`config.mk`:
```
export PLATFORM = ihp-sg13g2
export DESIGN_NAME = serial_adder_ctrl
export DESIGN_NICKNAME = d
export VERILOG_FILES = /design/src/rtl/serial_adder_ctrl_pkg.sv /design/src/rtl/serial_adder_ctrl_fa_cell.sv /design/src/rtl/serial_adder_ctrl.sv
export SDC_FILE = /design/constraint.sdc
export NUM_CORES = 1
export LEC_CHECK = 0
export ABC_CLOCK_PERIOD_IN_PS = 800
export BUFFER_PORTS_ARGS = -buffer_cell sg13g2_buf_2
export CAP_MARGIN = 20
export CORE_MARGIN = 30
export CORE_UTILIZATION = 28
export DETAILED_ROUTE_END_ITERATION = 12
export GPL_ROUTABILITY_DRIVEN = 0
export PLACE_DENSITY = 0.5
export SLEW_MARGIN = 10
export SYNTH_ARGS = -nofsm -noshare
export SYNTH_HDL_FRONTEND = slang
export SYNTH_SLANG_ARGS = --single-unit
```
`constraint.sdc`:
```
create_clock -name clk -period 0.8 [get_ports clk]
set_input_delay 0.08 -clock clk [delete_from_list [all_inputs] [get_ports clk]]
set_output_delay 0.08 -clock clk [all_outputs]
set_load 0.02 [all_outputs]
```
`src/rtl/serial_adder_ctrl_pkg.sv`:
```
// serial_adder_ctrl_pkg: shared FSM state encoding for the bit-serial adder
package serial_adder_ctrl_pkg;
  typedef enum logic [1:0] {
    S_IDLE = 2'd0,
    S_RUN  = 2'd1,
    S_DONE = 2'd2
  } state_t;
endpackage

```
`src/rtl/serial_adder_ctrl_fa_cell.sv`:
```
// fa_cell: combinational 1-bit full adder shared across all operand bits
module fa_cell (
  input  logic a,
  input  logic b,
  input  logic ci,
  output logic s,
  output logic co
);
  assign s  = a ^ b ^ ci;
  assign co = (a & b) | (ci & (a ^ b));
endmodule

```
`src/rtl/serial_adder_ctrl.sv`:
```
// serial_adder_ctrl: steps one full-adder cell LSB-first over a WIDTH-bit operand pair
module serial_adder_ctrl
  import serial_adder_ctrl_pkg::*;
#(
  parameter int WIDTH = 8
) (
  input  logic             clk,
  input  logic             rst_n,
  input  logic             start,
  input  logic [WIDTH-1:0] a,
  input  logic [WIDTH-1:0] b,
  input  logic             cin,
  output logic             busy,
  output logic             done,
  output logic [WIDTH-1:0] sum,
  output logic             cout
);
  localparam int CW = $clog2(WIDTH);
  state_t state, state_n;
  logic [WIDTH-1:0] a_sh, b_sh;
  logic [WIDTH-2:0] acc;
  logic [WIDTH-1:0] acc_w;
  logic [CW-1:0] bit_cnt;
  logic carry, s, co, last, accept;
  fa_cell u_fa (.a(a_sh[0]), .b(b_sh[0]), .ci(carry), .s(s), .co(co));
  assign busy   = state == S_RUN;
  assign done   = state == S_DONE;
  assign last   = bit_cnt == CW'(WIDTH - 1);
  assign accept = start && !busy;
  assign acc_w  = {s, acc};
  always_comb begin
    state_n = busy ? (last ? S_DONE : S_RUN) : (start ? S_RUN : S_IDLE);
  end
  always_ff @(posedge clk) begin
    if (!rst_n) begin
      state   <= S_IDLE;
      a_sh    <= '0;
      b_sh    <= '0;
      acc     <= '0;
      carry   <= 1'b0;
      bit_cnt <= '0;
      sum     <= '0;
      cout    <= 1'b0;
    end else begin
      state <= state_n;
      if (accept) begin
        a_sh    <= a;
        b_sh    <= b;
        carry   <= cin;
        bit_cnt <= '0;
      end else if (busy) begin
        acc     <= acc_w[WIDTH-1:1];
        carry   <= co;
        a_sh    <= a_sh >> 1;
        b_sh    <= b_sh >> 1;
        bit_cnt <= bit_cnt + 1'b1;
        if (last) begin
          sum  <= acc_w;
          cout <= co;
        end
      end
    end
  end
endmodule

```
After elaboration in Yosys (flattened, before gate mapping)

Index checks and enable logic that the tools add are counted.

Register bits: 38
Bits of input ports: 20
Word-level logic and storage cells: 34

Bitwise operators: 7
Reductions and logical operators: 6
Multiplexer cells: 9
Add/sub/neg operators: 1
Eq/ne operators: 3

Operators by type and width:

| cell                                          | count |
|---|---|
| 2-to-1 mux 8 bit                              | 4 |
| 2-to-1 mux 2 bit                              | 2 |
| adder 3 x 1 -> 3 bit, second input constant   | 1 |
| == test 3 bit, second input constant          | 1 |
| 2-to-1 mux 1 bit                              | 3 |
| AND reduction 3 bit                           | 1 |
| AND 1 bit                                     | 2 |
| == test 2 x 1 -> 1 bit, second input constant | 1 |
| == test 2 bit, second input constant          | 1 |
| NOT 1 bit                                     | 2 |
| AND reduction 2 bit                           | 1 |
| nonzero test 2 bit                            | 1 |
| OR reduction 2 bit                            | 1 |
| bitwise XOR 1 bit                             | 2 |
| logical AND 1 bit                             | 1 |
| zero test 1 bit                               | 1 |
| OR 1 bit                                      | 1 |

Longest topological paths before layout

Gate-level depths: netlist (run 1).

Depth after elaboration: 5
Depth in mapped cells: 6
Gate-level depth less buffers: 5

Hierarchy

Synthesis (run 1) repeated with hierarchy kept, for this count alone.

Cells, all modules: 191
Area total of the unflattened synthesis: 3242.3 um^2

Modules (own cells, without submodules):

| module            | instances | area each (um^2) | cells an instance | seq. area each (um^2) |
|---|---|---|---|---|
| serial_adder_ctrl | 1         | 3189.7           | 186               | 1861.6 |
| fa_cell           | 1         | 52.6             | 5                 | 0.0 |

Worst setup path before layout (run 1)

Ideal clock, no wire load.

Kind: register to register
From: register state[1]
To: register bit_cnt[2]
Arrival: 0.661 ns
Path buffers: 2
Path slack: 0.012 ns
Period minus slack after synthesis: 0.788 ns
Cell stages (with the launch flop): 7
Cells stage by stage: dfrbpq_1 > nand2b_1 > buf_4 > inv_2 > buf_2 > nand2_1 > a21oi_1

Longest elaborated chain between the ends: 4

Ends and longest elaborated chain:

| item                                | line                    | text |
|---|---|---|
| start: declaration                  | serial_adder_ctrl.sv:19 | `state_t state, state_n;` |
| start signal: assignment            | serial_adder_ctrl.sv:45 | `state <= state_n;` |
| == test 2 x 1 -> 1 bit *            | serial_adder_ctrl.sv:26 | `assign busy = state == S_RUN;` |
| via busy                            | serial_adder_ctrl.sv:13 | `output logic busy,` |
| zero test 1 bit                     | serial_adder_ctrl.sv:29 | `assign accept = start && !busy;` |
| logical AND 1 bit                   | serial_adder_ctrl.sv:29 |  |
| OR reduction 2 bit (no source line) | n/a                     |  |
| end signal: assignment              | serial_adder_ctrl.sv:56 | `bit_cnt <= bit_cnt + 1'b1;` |
| end: declaration                    | serial_adder_ctrl.sv:23 | `logic [CW-1:0] bit_cnt;` |

Mark *: on every way through the listed nets, which the timed path passes. The rest lies on a longest branch.
A chain may end at the register's enable or synchronous reset.

Worst setup path in the final report (run 1)

From: register state[1]
To: output busy

Longest elaborated chain between the ends: 1

Ends and longest elaborated chain:

| item                   | line |
|---|---|
| == test 2 x 1 -> 1 bit | serial_adder_ctrl.sv:26 |
| end: declaration       | serial_adder_ctrl.sv:13 |

No other way between the ends.

==> results of run 1 <==
-- path summary, 6_finish.rpt --
| kind | startpoint | endpoint | slack (ns) |
|---|---|---|---|
| worst max-delay path | state[1] | busy | -0.06 |
| worst min-delay path | rst_n | carry | 0.04 |
| worst max register to register | state[1] | acc[5] | -0.06 |
| worst min register to register | sum[3] | sum[3] | 0.29 |
-- what timing repair did --
action	in CTS	in global routing
setup endpoints to repair	37	40
pin swaps	6	4
gates resized for setup	14	22
gates cloned	0	0
setup buffers	3	6
-- cell families after synthesis --
family / after synthesis / synth area share
mux: 15 / 0.08408
xor+xnor: 3 / 0.01345
buf+inv: 21 / 0.04540
other cells: 1 / 0.002242
simple gates: 86 / 0.2096
flops: 38 / 0.5751
compound gates: 25 / 0.07007
-- area by class of cell --
cell class,count,area (um2)
Clock inverter,2,10.89
Fill cell,734,6842
Clock buffer,9,130.6
Multi-Input combinational cell,129,1312
Inverter,11,65.32
Tie cell,38,275.8
Sequential cell,38,1862
Timing Repair Buffer,65,831.0
-- critical path: cells and delay by family, from the launching register on --
| kind | cells | cell delay (ns) |
|---|---|---|
| buffers and inverters | 4 | 0.28 |
| flip-flops | 1 | 0.18 |
| AND/OR/NAND/NOR | 1 | 0.09 |
-- layout by cell type, fill, tap and decap left out --
cell type	count
a21oi_1	10
a21oi_2	3
buf_1	15
buf_16	2
buf_2	32
buf_4	13
buf_8	12
dfrbpq_1	38
inv_1	12
inv_4	1
mux2_1	15
nand2_1	22
nand2_2	4
nand2b_2	1
nand3_1	1
nand3b_1	2
nor2_1	34
nor2_2	4
nor2b_1	2
nor2b_2	1
nor3_1	9
nor3_2	6
o21ai_1	12
tiehi	38
xnor2_1	3
-- routing by layer --
metal | part of all wire | global-route usage
Metal2 | 0.54 | 0.07562
Metal3 | 0.45 | 0.05365
Metal4 | 0.010 | 0
Metal5 | 0 | 0
-- stage by stage --
| step | utilization | hold WS [ns] | TNS (ns) | power (W) | cell area, um2 |
|---|---|---|---|---|---|
| detailed placement | 0.3547 | 0.2786 | -2.553 | 0.003050 | 4019 |
| finish | 0.3961 | 0.03988 | -0.6127 | 0.003955 | 4487 |
| floorplan | - | 0.1674 | 0 | 0.002911 | 3505 |
| global route | 0.3961 | 0.01926 | -2.635 | 0.004106 | 4487 |
| global placement | 0.3547 | 0.2762 | -1.265 | 0.003049 | 4019 |
| CTS | 0.3797 | 0.02984 | -2.698 | 0.003950 | 4302 |
-- power groups by stage --
| stage | clock [W] | sequential [W] | combinational [W] |
|---|---|---|---|
| after global placement | 0 | 0.00272 | 0.000328 |
| after floorplan | 0 | 0.00271 | 0.000199 |
| after detailed placement | 0 | 0.00272 | 0.000328 |
| final | 0.000850 | 0.00269 | 0.000412 |
| after CTS | 0.000888 | 0.00269 | 0.000371 |
| after global routing | 0.000958 | 0.00269 | 0.000453 |
-- registers in the layout (all words and copies together) (netlist names) --
signal	flops
b_sh	8
cout	1
acc	7
state	2
sum	8
bit_cnt	3
a_sh	8
carry	1
==> results.sh, run 1 <==
export IMPL_fmax_mhz=1156
export IMPL_crit_top_cell="buf_16"
export IMPL_syn_inst=189
export IMPL_relSlewSlack=0.9170
export IMPL_grt_overflow_total=0
export IMPL_cp_arrival_ns=0.78
export IMPL_synth_area_leaders="dfrbpq_1 (58%), nor2_1 (8.5%), mux2_1 (8.4%)"
export IMPL_comb_power_share=0.104
export IMPL_tap_cells=0
export IMPL_core_um2=11330
export IMPL_failed_checks="setup timing"
export IMPL_seq_area_frac_synth=0.5751
export IMPL_routed_via_density=4.846
export IMPL_max_stage_delay_ns=0.18
export IMPL_synth_ff_type="dfrbpq_1"
export IMPL_timing_hold_violations_final=0
export IMPL_cts_max_level=3
export IMPL_path_cells="nand2b_2 -> buf_4 -> inv_4 -> buf_16 -> buf_16"
export IMPL_cp_required_ns=0.72
export IMPL_final_cells=292
export IMPL_setup_slack_ns=-0.06473
export IMPL_peakVddDrop_uv=5749
export IMPL_switching_share=0.1640
export IMPL_clkSinkCount=38
export IMPL_wl_mm=6.228
export IMPL_dieWidth_um=167.5
export IMPL_min_period_over_period=1.081
export IMPL_drtIter0Drc=57
export IMPL_drive_above_1_share=0.2705
export IMPL_antenna_found_initial=0
export IMPL_p_leak_nw=447.1
export IMPL_rows=28
export IMPL_p_sw_w=0.0006484
export IMPL_ant_nets=0
export IMPL_crit_slowest_cell="dfrbpq_1"
export IMPL_wl_per_cell_um=21.33
export IMPL_status="finished with violations"
export IMPL_num_vias=1415
export IMPL_final_nets=312
export IMPL_top_level_ports=31
export IMPL_tightest_slew_ns=0.2082
export IMPL_ff2ff_path_depth=8
export IMPL_period_needed_ns=0.8647
export IMPL_die_area_um2=28060
export IMPL_grt_pass1_wl_mm=9.777
export IMPL_setup_viol=20
export IMPL_drv_fanout=0
export IMPL_cts_tree="done"
export IMPL_min_path_type="input pin to flip-flop"
export IMPL_drc=0
export IMPL_yosys_top_cells_count="dfrbpq_1 (38), nor2_1 (38), nand2_1 (26), mux2_1 (15), nor3_1 (14)"
export IMPL_crit_fanout=8
export IMPL_fp_dieH_um=167.5
export IMPL_initial_core_util=0.2857
export IMPL_diodes=0
export IMPL_cts_root_buf="buf_4"
export IMPL_cts_clk_slew_worst_paths_ns=0.04
export IMPL_p_seq_frac=0.681
export IMPL_holdPathStages=3
export IMPL_power_frac_clock=0.215
export IMPL_syn_avg_cell_area_um2=17.13
export IMPL_synth_area_um2=3237
export IMPL_clock_latency_ns=0.23
export IMPL_dp_slack_ns=-0.1186
export IMPL_p_per_area_nw_per_um2=881.3
export IMPL_yosysTopAreaCell="dfrbpq_1"
export IMPL_dp_cells=272
export IMPL_p_int_w=0.003306
export IMPL_hpwl_mm=4.602
export IMPL_grt_pass1_vias=1554
export IMPL_port_buffers=30
export IMPL_worstSetupEndpointType="output port"
export IMPL_wl_metal2_mm=3.341
export IMPL_grt_max_degree=9
export IMPL_ctsHoldBuffers=0
export IMPL_area_delta_synth_final_pct=38.62
export IMPL_cap_violations=0
export IMPL_ys_types=19
export IMPL_finClkSkew_ns=0.005974
export IMPL_synth_top_area_frac=0.5751
export IMPL_first_pass_iters=5
export IMPL_clock_path_buffers=2
export IMPL_grt_usage=0.03175
export IMPL_drv_slew=0
export IMPL_dr_wl_metal4_um=65
export IMPL_numCtsBuffers=9
export IMPL_wl_metal3_mm=2.821
export IMPL_synth_seq_cells=38
export IMPL_rsz0062_at_grt="true"
export IMPL_critPathLaunchType="flip-flop"
export IMPL_path_class="flip-flop to output port"
export IMPL_synth_warning_count=1
(Power assumes the default switching activity.)
==> inputs of run 2 (changes only) <==
Settings changed: ABC_CLOCK_PERIOD_IN_PS 800 to 1050, PLACE_DENSITY 0.5 to 0.49.
Clock period 0.8 ns to 1.05 ns, I/O delays scaled along.
==> run 2 against run 1 <==
Against the previous run: the flow now finishes without violations; wire length decreased by 6.2%; clock power decreased by 22%; sequential share of layout area increased by 5.3 points; combinational power decreased by 48%; total power decreased by 26%; worst setup slack improved by 0.18 ns; first-iteration DRC count decreased by 44%; utilization decreased by 4.5 points; global-route usage decreased by 0.15 points; die area unchanged; clock skew about the same.
==> results.sh, run 2 (same netlist as run 1, synthesis figures left out) <==
export IMPL_status="complete, no violations"
export IMPL_layout_common_cells="nor2_1 (38), dfrbpq_1 (38), tiehi (38)"
export IMPL_cap_violations=0
export IMPL_dr_wl_metal4_um=48
export IMPL_path_class="flip-flop to flip-flop"
export IMPL_design_area_um2=3983
export IMPL_min_path_type="input pin to flip-flop"
export IMPL_finClkSkew_ns=0.006175
export IMPL_grt_pass1_vias=1485
export IMPL_critPathLaunchType="flip-flop"
export IMPL_setup_tns_ns=0
export IMPL_worstSetupEndpointType="flip-flop"
export IMPL_cp_arrival_ns=1.02
export IMPL_cts_clk_slew_worst_paths_ns=0.04
export IMPL_num_vias=1330
export IMPL_area_delta_synth_final_pct=23.04
export IMPL_p_per_area_nw_per_um2=734.4
export IMPL_clock_path_buffers=2
export IMPL_drv_slew=0
export IMPL_numCtsBuffers=9
export IMPL_initial_core_util=0.2857
export IMPL_hpwl_mm=4.627
export IMPL_top_level_ports=31
export IMPL_fmax_mhz=1074
export IMPL_drtIter0Drc=32
export IMPL_wl_metal2_mm=3.167
export IMPL_clock_latency_ns=0.23
export IMPL_setup_slack_ns=0.1189
export IMPL_period_needed_ns=0.9311
export IMPL_highest_layer="Metal4"
export IMPL_dieWidth_um=167.5
export IMPL_wl_metal3_mm=2.624
export IMPL_timing_hold_violations_final=0
export IMPL_largest_registers="a_sh (8), b_sh (8), sum (8)"
export IMPL_die_area_um2=28060
export IMPL_core_um2=11330
export IMPL_port_buffers=30
export IMPL_grt_max_degree=9
export IMPL_routed_via_density=4.836
export IMPL_cts_root_buf="buf_4"
export IMPL_cts_tree="done"
export IMPL_setup_viol=0
export IMPL_grt_overflow_total=0
export IMPL_rsz0062_at_grt="false"
export IMPL_peakVddDrop_uv=7030
export IMPL_cts_max_level=3
export IMPL_clkSinkCount=38
export IMPL_drive_above_1_share=0.1709
export IMPL_crit_fanout=8
export IMPL_relSlewSlack=0.9271
export IMPL_wl_mm=5.840
export IMPL_grt_pass1_wl_mm=9.216
export IMPL_final_nets=295
export IMPL_drv_fanout=0
export IMPL_first_pass_iters=4
export IMPL_ant_nets=0
export IMPL_fp_dieH_um=167.5
export IMPL_tap_cells=0
export IMPL_post_route_util=0.3515
export IMPL_dp_slack_ns=0.08271
export IMPL_p_leak_nw=468.8
export IMPL_min_period_over_period=0.8868
export IMPL_cp_required_ns=1.14
export IMPL_postCtsSetupBuffers=0
export IMPL_totalPowerFinal_w=0.002925
export IMPL_drc=0
export IMPL_tightest_slew_ns=0.1828
export IMPL_grt_usage=0.03025
export IMPL_wl_per_cell_um=21.24
export IMPL_diodes=0
export IMPL_dpl_cell_area_um2=3830
export IMPL_rows=28
export IMPL_antenna_found_initial=0
-- run 2: layout make-up --
type	count	area (um2)
Clock buffer	9	130.6
Tie cell	38	275.8
Multi-Input combinational cell	129	1227
Inverter	11	65.32
Fill cell	761	7347
Timing Repair Buffer	48	411.9
Sequential cell	38	1862
Clock inverter	2	10.89
-- run 2: worst max-delay path: stages, from the launching register on --
cell and delay [ns]:
dfrbpq_1 0.18, nand2b_2 0.17, nor3_2 0.13, buf_1 0.19
nand2_1 0.09, o21ai_1 0.05
-- run 2: path summary, 6_finish.rpt --
check	startpoint	end	slack [ns]	depth (start not counted)
setup reg to reg	state[1]	sum[1]	0.12	5
hold / removal	b[7]	b_sh[7]	0.07	3
setup / recovery	state[1]	sum[1]	0.12	5
hold reg to reg	acc[0]	sum[0]	0.28	2
-- run 2: layer usage --
| metal | GRT usage | vias to the layer above |
|---|---|---|
| Metal1 | - | 780 |
| Metal2 | 0.07182 | 546 |
| Metal3 | 0.05058 | 4 |
| Metal4 | 0.0009492 | 0 |
| Metal5 | 0 | - |
-- run 2: power by group --
part	total (W)	internal, W	switching [W]
sequential	0.00205	0.00203	0.0000232
clock	0.000660	0.000320	0.000340
combinational	0.000215	0.0000994	0.000116
-- run 2: metrics by stage --
stage          hold slack (ns)  instances
5_1_grt                0.06387        275
2_1_floorplan           0.1924        226
6_report               0.07010        275
3_3_place_gp            0.2784        264
4_1_cts                0.05843        275
3_5_place_dp            0.2810        264
-- run 2: timing repair --
action	CTS	global route
setup endpoints to repair	0	15
hold buffers	0	0
resized for setup	0	3
